[config.mk]
export PLATFORM = asap7
export DESIGN_NAME = branch_predictor
export DESIGN_NICKNAME = d
export VERILOG_FILES = /design/src/rtl/branch_pred_pkg.sv /design/src/rtl/cpu_types_pkg.sv /design/src/rtl/return_stack.sv /design/src/rtl/branch_predictor.sv
export SDC_FILE = /design/constraint.sdc
export NUM_CORES = 2
export LEC_CHECK = 0
export BUFFER_PORTS_ARGS = -buffer_cell BUFx3_ASAP7_75t_R
export CAP_MARGIN = 20
export CORE_UTILIZATION = 67
export CORNER = BC
export DETAILED_ROUTE_END_ITERATION = 12
export MAX_ROUTING_LAYER = M5
export PLACE_DENSITY = 0.9
export SLEW_MARGIN = 20
export SYNTH_ARGS = -nofsm -noshare
export SYNTH_HDL_FRONTEND = slang
export SYNTH_SLANG_ARGS = --single-unit
[constraint.sdc]
# times in ps, capacitances in fF
create_clock -name CLK -period 891 [get_ports CLK]
set_input_delay 89.1 -clock CLK [delete_from_list [all_inputs] [get_ports CLK]]
set_output_delay 89.1 -clock CLK [all_outputs]
set_load 0.5 [all_outputs]
[src/rtl/branch_pred_pkg.sv]
// Shared defaults and return-stack operation decode for the branch predictor.
package branch_pred_pkg;

  localparam int BTB_ENTRIES_DEF  = 16;
  localparam int BTB_CTR_BITS_DEF = 2;
  localparam int RAS_DEPTH_DEF    = 4;

  typedef enum logic [1:0] {
    RAS_NOP  = 2'd0,
    RAS_PUSH = 2'd1,
    RAS_POP  = 2'd2,
    RAS_SWAP = 2'd3
  } ras_op_t;

  // A push+pop pair on a non-empty stack replaces the top; on an empty stack
  // it degenerates to a plain push. A pop on an empty stack does nothing.
  function automatic ras_op_t ras_decode(input logic push, input logic pop,
                                         input logic nonempty);
    ras_op_t op;
    op = RAS_NOP;
    if (push && pop && nonempty) op = RAS_SWAP;
    else if (push)               op = RAS_PUSH;
    else if (pop && nonempty)    op = RAS_POP;
    return op;
  endfunction

endpackage

[src/rtl/cpu_types_pkg.sv]
// Core-wide scalar types shared by the fetch, decode and predictor blocks.
package cpu_types_pkg;

  localparam int WORD_W = 32;

  typedef logic [WORD_W-1:0] word_t;

endpackage

[src/rtl/return_stack.sv]
// Circular return-address stack; overflow silently overwrites the oldest entry.
module return_stack
  import cpu_types_pkg::*;
  import branch_pred_pkg::*;
#(
  parameter int RAS_DEPTH = RAS_DEPTH_DEF
) (
  input  logic        CLK,
  input  logic        RST,
  input  logic        push,
  input  logic [31:0] push_addr,
  input  logic        pop,
  input  logic        flush,
  output logic [31:0] top,
  output logic        empty,
  output logic        full
);

  localparam int              PW       = $clog2(RAS_DEPTH);
  localparam logic [PW:0]     FULL_CNT = (PW+1)'(RAS_DEPTH);
  localparam logic [PW:0]     CNT_ONE  = (PW+1)'(1);
  localparam logic [PW-1:0]   PTR_ONE  = PW'(1);

  logic [PW-1:0] ptr_q;
  logic [PW:0]   cnt_q;
  word_t         stk_q [RAS_DEPTH];
  logic [PW-1:0] top_idx;
  ras_op_t       op;

  assign top_idx = ptr_q - PTR_ONE;
  assign op      = ras_decode(push, pop, cnt_q != '0);

  always_ff @(posedge CLK) begin
    if (RST) begin
      ptr_q <= '0;
      cnt_q <= '0;
      for (int i = 0; i < RAS_DEPTH; i++) begin
        stk_q[i] <= '0;
      end
    end else if (flush) begin
      ptr_q <= '0;
      cnt_q <= '0;
    end else begin
      unique case (op)
        RAS_PUSH: begin
          stk_q[ptr_q] <= push_addr;
          ptr_q        <= ptr_q + PTR_ONE;
          if (cnt_q != FULL_CNT) cnt_q <= cnt_q + CNT_ONE;
        end
        RAS_POP: begin
          ptr_q <= top_idx;
          cnt_q <= cnt_q - CNT_ONE;
        end
        RAS_SWAP: stk_q[top_idx] <= push_addr;
        default: ;
      endcase
    end
  end

  assign top   = (cnt_q != '0) ? stk_q[top_idx] : '0;
  assign empty = (cnt_q == '0);
  assign full  = (cnt_q == FULL_CNT);

endmodule

[src/rtl/branch_predictor.sv]
// Direct-mapped BTB with saturating direction counters plus a return-address stack.
module branch_predictor
  import cpu_types_pkg::*;
  import branch_pred_pkg::*;
#(
  parameter int ENTRIES   = BTB_ENTRIES_DEF,
  parameter int CTR_BITS  = BTB_CTR_BITS_DEF,
  parameter int RAS_DEPTH = RAS_DEPTH_DEF
) (
  input  logic        CLK,
  input  logic        RST,
  input  logic [31:0] pc,
  output logic        hit,
  output logic        taken,
  output logic [31:0] target,
  input  logic        WEN,
  input  logic [31:0] pc_w,
  input  logic [31:0] target_w,
  input  logic        taken_w,
  input  logic        ras_push,
  input  logic [31:0] ras_push_addr,
  input  logic        ras_pop,
  input  logic        flush,
  output logic [31:0] ras_top,
  output logic        ras_empty,
  output logic        ras_full
);

  localparam int                  IDX      = $clog2(ENTRIES);
  localparam int                  TAG_W    = 30 - IDX;
  localparam logic [CTR_BITS-1:0] CTR_MAX  = CTR_BITS'((1 << CTR_BITS) - 1);
  localparam logic [CTR_BITS-1:0] CTR_WEAK = CTR_BITS'(1 << (CTR_BITS - 1));
  localparam logic [CTR_BITS-1:0] CTR_ONE  = CTR_BITS'(1);
  localparam word_t               PC_STEP  = 32'd4;

  typedef struct packed {
    logic                valid;
    logic [TAG_W-1:0]    tag;
    word_t               target;
    logic [CTR_BITS-1:0] ctr;
  } entry_t;

  function automatic logic [CTR_BITS-1:0] sat_inc(input logic [CTR_BITS-1:0] c);
    return (c == CTR_MAX) ? c : c + CTR_ONE;
  endfunction

  function automatic logic [CTR_BITS-1:0] sat_dec(input logic [CTR_BITS-1:0] c);
    return (c == '0) ? c : c - CTR_ONE;
  endfunction

  entry_t           btb_q [ENTRIES];

  logic [IDX-1:0]   idx_r;
  logic [TAG_W-1:0] tag_r;
  entry_t           rd_e;

  logic [IDX-1:0]   idx_w;
  logic [TAG_W-1:0] tag_w;
  entry_t           wr_e;
  logic             hit_w;

  // Byte offset bits never participate in indexing or tag compare.
  logic             unused_addr_bits;
  assign unused_addr_bits = ^{pc[1:0], pc_w[1:0]};

  // Lookup reads the registered table only, so a same-cycle update is not visible.
  assign idx_r  = pc[IDX+1:2];
  assign tag_r  = pc[31:IDX+2];
  assign rd_e   = btb_q[idx_r];
  assign hit    = rd_e.valid && (rd_e.tag == tag_r);
  assign taken  = hit && rd_e.ctr[CTR_BITS-1];
  assign target = taken ? rd_e.target : pc + PC_STEP;

  assign idx_w  = pc_w[IDX+1:2];
  assign tag_w  = pc_w[31:IDX+2];
  assign wr_e   = btb_q[idx_w];
  assign hit_w  = wr_e.valid && (wr_e.tag == tag_w);

  always_ff @(posedge CLK) begin
    if (RST) begin
      for (int i = 0; i < ENTRIES; i++) begin
        btb_q[i] <= '0;
      end
    end else if (WEN) begin
      if (hit_w) begin
        btb_q[idx_w].ctr <= taken_w ? sat_inc(wr_e.ctr) : sat_dec(wr_e.ctr);
        if (taken_w) btb_q[idx_w].target <= target_w;
      end else if (taken_w) begin
        btb_q[idx_w] <= '{valid: 1'b1, tag: tag_w, target: target_w, ctr: CTR_WEAK};
      end
    end
  end

  return_stack #(
    .RAS_DEPTH (RAS_DEPTH)
  ) u_ras (
    .CLK       (CLK),
    .RST       (RST),
    .push      (ras_push),
    .push_addr (ras_push_addr),
    .pop       (ras_pop),
    .flush     (flush),
    .top       (ras_top),
    .empty     (ras_empty),
    .full      (ras_full)
  );

endmodule

# After elaboration in Yosys (flattened, before gate mapping)
# Memories as Yosys holds them, arrays and structs flattened.
# Cells that the tools add are included.
# classes
n_addsub	7
eq_ne	9
n_mux	45
bitwise	2
reduce_logical	15
# ops
cell	count
$mux 32	5
$reduce_or 32->1	2
$mux 61	1
$reduce_or 61->1	1
$eq 26x26->1	2
$add 32x3->32 const B	1
$mux 1	25
$mux 2	9
$eq 2x2->1 const B	3
$logic_and 1x1->1	6
$mux 3	2
$pmux 3 s2	1
$add 2x1->2 const B	2
$mux 4	1
$pmux 2 s2	1
$sub 2x1->2 const B	2
$add 3x1->3 const B	1
$eq 3x3->1 const B	1
$logic_not 3->1	1
$ne 3x3->1 const B	1
$reduce_bool 3->1	1
$sub 3x1->3 const B	1
$eq 2x1->1 const B	1
$logic_not 2->1	1
other kinds (5)	6
# word_totals
register_bits	5
ramBits	1104
inputBits	135
output_inout_bits	68
elab_cells	82
n_memories	2
# memory_table
name	depth	word_bits	rd	rd_ports_with_merged_regs	write_ports	line	rtl
btb_q	16	61	2	0	16	branch_predictor.sv:51	entry_t btb_q [ENTRIES];
u_ras.stk_q	4	32	1	0	4	return_stack.sv:26	word_t stk_q [RAS_DEPTH];

# Longest topological paths before layout
# logic_depth
word_depth	13
depth_mapped	18
mapped_depth_nobuf	11

# By module
# A second synthesis with hierarchy kept.
# unflattened
hier_cells	8319
hier_area_um2	979.251
# modules_own_cells
module	instances	cells_per_inst	area_each_um2	seq_area_each_um2
branch_predictor	1	7379	853.294	284.602
return_stack	1	940	125.957	38.783

# Worst setup path after synthesis
# No wires, ideal clock.
# synth_timing
path_kind	input-to-output
startpoint	input port pc[2]
endpoint	output port target[25]
arrival_ps	426.6
required_time_ps	801.9
setup_slack_ps	375.3
cell_stages	16
n_path_buf	6
cell_sequence	BUFx2 > BUFx2 > BUFx2 > BUFx2 > OA211x2 > AO21x1 > OR4x1 > AND3x1 > OR4x1 > OR4x1 > OR4x1 > AO21x1 > BUFx2 > BUFx2 > OR3x1 > OA21x2
# synth_between
elab_chain_len	5
elab_cells_between_ends	6
cone_classes	add/sub: 1; eq/ne: 1; mux: 1; reduce/logical: 2; memory: 1
# synth_lines
item	line	rtl
start, declared	branch_predictor.sv:12	input logic [31:0] pc,
$mem_v2 16x61	--	
$eq 26x26->1	branch_predictor.sv:70	assign hit = rd_e.valid && (rd_e.tag == tag_r);
$logic_and 1x1->1	branch_predictor.sv:70	
$logic_and 1x1->1	branch_predictor.sv:71	assign taken = hit && rd_e.ctr[CTR_BITS-1];
$mux 32 *	branch_predictor.sv:72	assign target = taken ? rd_e.target : pc + PC_STEP;
end, declared	branch_predictor.sv:15	output logic [31:0] target,
# Every way passes the cells marked *; elsewhere a longest branch is shown, timed or not.

# Worst setup path in the final report
# layout_timing
startpoint	input port pc[2]
endpoint	output port target[30]
# Same word-level chain as after synthesis.

==> implementation parameters <==
Parameter                              Value

Outcome
  Result of the run    finished, violations left
  Failing checks    max-slew violations

Drt
  Average detailed-routed wire length per instance    about 3 um
  Antenna Violating Nets Remaining    0
  Final wirelength    around 24,000 um
  Starting DRT DRC Count    about 2,100
  Initial DRT Pass Iterations    4
  Detailed-route DRC error count    0
  Vias after detailed routing    approximately 70,000
  Mean number of vias per cell    a little over 9

Clocking
  Reg clk slew, reported paths    approximately 24 ps
  Cts-stage hold buffer count    0
  Number of gates given a new drive strength after cts    0
  Root cell of the clock tree    BUFx8_ASAP7_75t_R
  Setup bufs post-CTS    0
  CTS tree    done
  Number of buffers inserted during clock tree synthesis    56
  Number of H-tree levels    2
  Latest clock arrival within the worst-skew pair    approximately 91 ps
  Sink Count    roughly 1,100
  Longest Clk Path Bufs    3

Placed design
  Placed cell area    897 um^2
  HPWL after detailed placement    between 10,000 and 15,000 um
  # port buffers    200
  Final weighted congestion in routability-driven placement    approximately 0.74

Synthesis
  Net count of the mapped netlist    about 7,700
  Seq/Total Area, Yosys    a little over a third
  Avg Inst Size Synth    0.120 um^2
  Post-Synthesis Cells    approximately 7,600
  Primary flip-flop cell chosen by synthesis mapping    DFFHQNx1_ASAP7_75t_R
  Register bit total from synthesis    approximately 1,100
  FFs w/ async S/R, synth    0%
  YS warnings    1
  Unique cell type count in the Yosys netlist    just over 40
  Synth Cell Area    roughly 900 um^2

STA
  Setup repair after global routing missed its margin    no
  Endpoints failing hold    0
  Final Critical Period    approximately 810 ps
  Portion of the clock cycle consumed by the worst path in the final layout    about 90%
  Peak clock frequency supported by timing    approximately 1200 MHz
  Worst rel slew slack    -52.2%
  Final setup violation count    0
  Setup_tns    0 ps
  Worst-Margin Slew    approximately 490 ps
  Maximum clock skew at final layout    14.5 ps
  Max Transition Viols Final    between 100 and 150

Floorplanning
  Placement row count    about 140
  Starting density of the core    67.5%
  Die H    just under 40 um
  Die outline width    about 40 um
  Number of I/O pins    ~200
  Placeable core area    1350 um^2
  Die Footprint    approximately 1500 um^2

Finish
  Count of inserted antenna diode cells    0
  Commonest non-fill, non-tap cell in the layout    DFFHQNx1_ASAP7_75t_R
  P&R area growth vs syn    1.20%
  Number of nets in the final layout    7,372
  Final non-filler cell area    roughly 900 um^2
  Share of post-route cells with drive strength above 1    between 20% and 30%
  Commonest non-fill, non-tap cells in the layout    1,108 x DFFHQNx1_ASAP7_75t_R, 836 x AO21x1_ASAP7_75t_R, 775 x INVx1_ASAP7_75t_R
  Layout fillers    about 6,400

Pwr
  Leakage power summed over all cells    652 nW
  Peak VDD IR    2990 uV
  Pwr/cell area    between 4000 and 5000 nW/um^2

Global routing
  Via count of the first global-routing pass    60,400
  Maximum number of pins on one net before global-route repair    between 150 and 200
  Tot GR Track Use    ~23%
  First-pass GRT wire length    around 34,000 um
  Total congestion overflow after global routing    0

Critical path
  R2r setup slk    approximately 340 ps
  Worst EP required    roughly 800 ps
  Top fanout value on the critical path    93
  Critical path class    primary input to primary output
  Arrival @ worst endpoint    about 700 ps
  Critical path launch point type    primary input
  Setup crit end kind    primary output

Worst hold path
  Worst hold-check path type    primary input to flip-flop

Flow run
  Max-Cap Viols    0
-- per-stage QoR --
stage	hold slack [ps]	setup WS (ps)	util, %	cells	power (W)
4_1_cts	14.1	156	68.0	7609	0.00389
3_3_place_gp	35.5	112	66.1	7497	0.00253
3_5_place_dp	35.8	160	66.2	7505	0.00254
5_1_grt	17.0	122	68.3	7624	0.00396
6_report	23.1	85.1	68.3	7624	0.00391
2_1_floorplan	34.7	375	-	7609	0.00245
-- layout make-up --
cell class / count / area, um^2 / share of cell area [%]
multi-input cells: 4968 / 499 / 53.9
repair buffers: 321 / 33.9 / 3.67
clock buffers: 95 / 23.3 / 2.52
clock inverters: 9 / 1.09 / 0.118
well taps: 341 / 9.94 / 1.07
inverters: 781 / 34.3 / 3.71
flip-flops and latches: 1109 / 323 / 35.0
-- power by group --
| group | internal [W] | leakage (nW) | switching, W | total (W) |
|---|---|---|---|---|
| Clock | 0.000737 | 23.5 | 0.000681 | 0.00142 |
| Sequential | 0.00191 | 183 | 0.0000201 | 0.00193 |
| Combinational | 0.000242 | 445 | 0.000321 | 0.000564 |
-- kinds of logic (layout without fill, tap and decap cells) --
kind of cell    after synthesis  after routing  share of synthesized area, %
simple gates               2042           2042                          20.0
flops                      1109           1109                          35.4
xor+xnor                     63             63                          1.11
fa+ha+maj                     2              2                        0.0287
compound gates             2861           2861                          33.5
buf+inv                    1532           1206                          10.0
-- worst paths after layout --
check | start | to | cells after the start
hold / removal | target_w[15] | btb_q[6][17]$_DFFE_PP_ | 2
hold reg to reg | btb_q[8][60]$_SDFFE_PP1P_ | btb_q[8][60]$_SDFFE_PP1P_ | 1
setup reg to reg | btb_q[4][35]$_DFFE_PP_ | btb_q[10][41]$_DFFE_PP_ | 12
setup / recovery | pc[2] | target[30] | 15
-- worst max-delay path, stage by stage --
cell and delay (ps):
BUFx12_ASAP7_75t_R 21, BUFx16f_ASAP7_75t_R 43, BUFx3_ASAP7_75t_R 65, AND2x2_ASAP7_75t_R 26
AO21x1_ASAP7_75t_R 15, AO22x1_ASAP7_75t_R 19, OR4x1_ASAP7_75t_R 34, AO33x2_ASAP7_75t_R 33
AO21x1_ASAP7_75t_R 16, OR4x1_ASAP7_75t_R 28, OR4x1_ASAP7_75t_R 35, AO21x1_ASAP7_75t_R 24
INVx1_ASAP7_75t_R 78, OA21x2_ASAP7_75t_R 39, BUFx3_ASAP7_75t_R 13
-- Yosys cell counts, types with 16 or more instances --
master	number	area (um^2)
AO21x1_ASAP7_75t_R	836	73.1
AOI211x1_ASAP7_75t_R	36	6.30
XOR2x2_ASAP7_75t_R	20	3.21
BUFx2_ASAP7_75t_R	684	49.9
OR5x1_ASAP7_75t_R	22	2.57
OA211x2_ASAP7_75t_R	600	70.0
INVx1_ASAP7_75t_R	781	34.2
BUFx6f_ASAP7_75t_R	27	3.94
OR2x2_ASAP7_75t_R	64	5.60
OA21x2_ASAP7_75t_R	602	61.4
AO32x1_ASAP7_75t_R	28	3.27
AOI21x1_ASAP7_75t_R	36	4.20
OR3x1_ASAP7_75t_R	428	37.4
NOR2x1_ASAP7_75t_R	168	14.7
AO33x2_ASAP7_75t_R	16	2.33
AND4x1_ASAP7_75t_R	23	2.35
AND3x1_ASAP7_75t_R	418	36.6
DFFHQNx1_ASAP7_75t_R	1109	323
BUFx3_ASAP7_75t_R	34	2.97
NAND2x1_ASAP7_75t_R	654	57.2
XNOR2x2_ASAP7_75t_R	43	6.90
AND2x2_ASAP7_75t_R	174	15.2
NOR3x1_ASAP7_75t_R	16	2.57
OAI21x1_ASAP7_75t_R	618	72.1
AO22x1_ASAP7_75t_R	36	4.72
OR4x1_ASAP7_75t_R	54	5.51
-- per-layer routing --
metal  vias to the layer above  share of wire (%)  wire [um]  track usage (%)
M7                           -                  0          0                -
M6                           0                  0          0                -
M5                           0                3.5        833             3.82
M4                         622                 19       4490             5.67
M3                        6785                 48      11400             36.5
M2                       37400                 29       6870             40.7
M1                       25400                  -          -                -
-- flip-flops by register name, summed over array words and instances (netlist names) --
name	cells
u_ras.cnt_q	3
u_ras.ptr_q	2
u_ras.stk_q	128
btb_q	976
(Power assumes the default switching activity.)
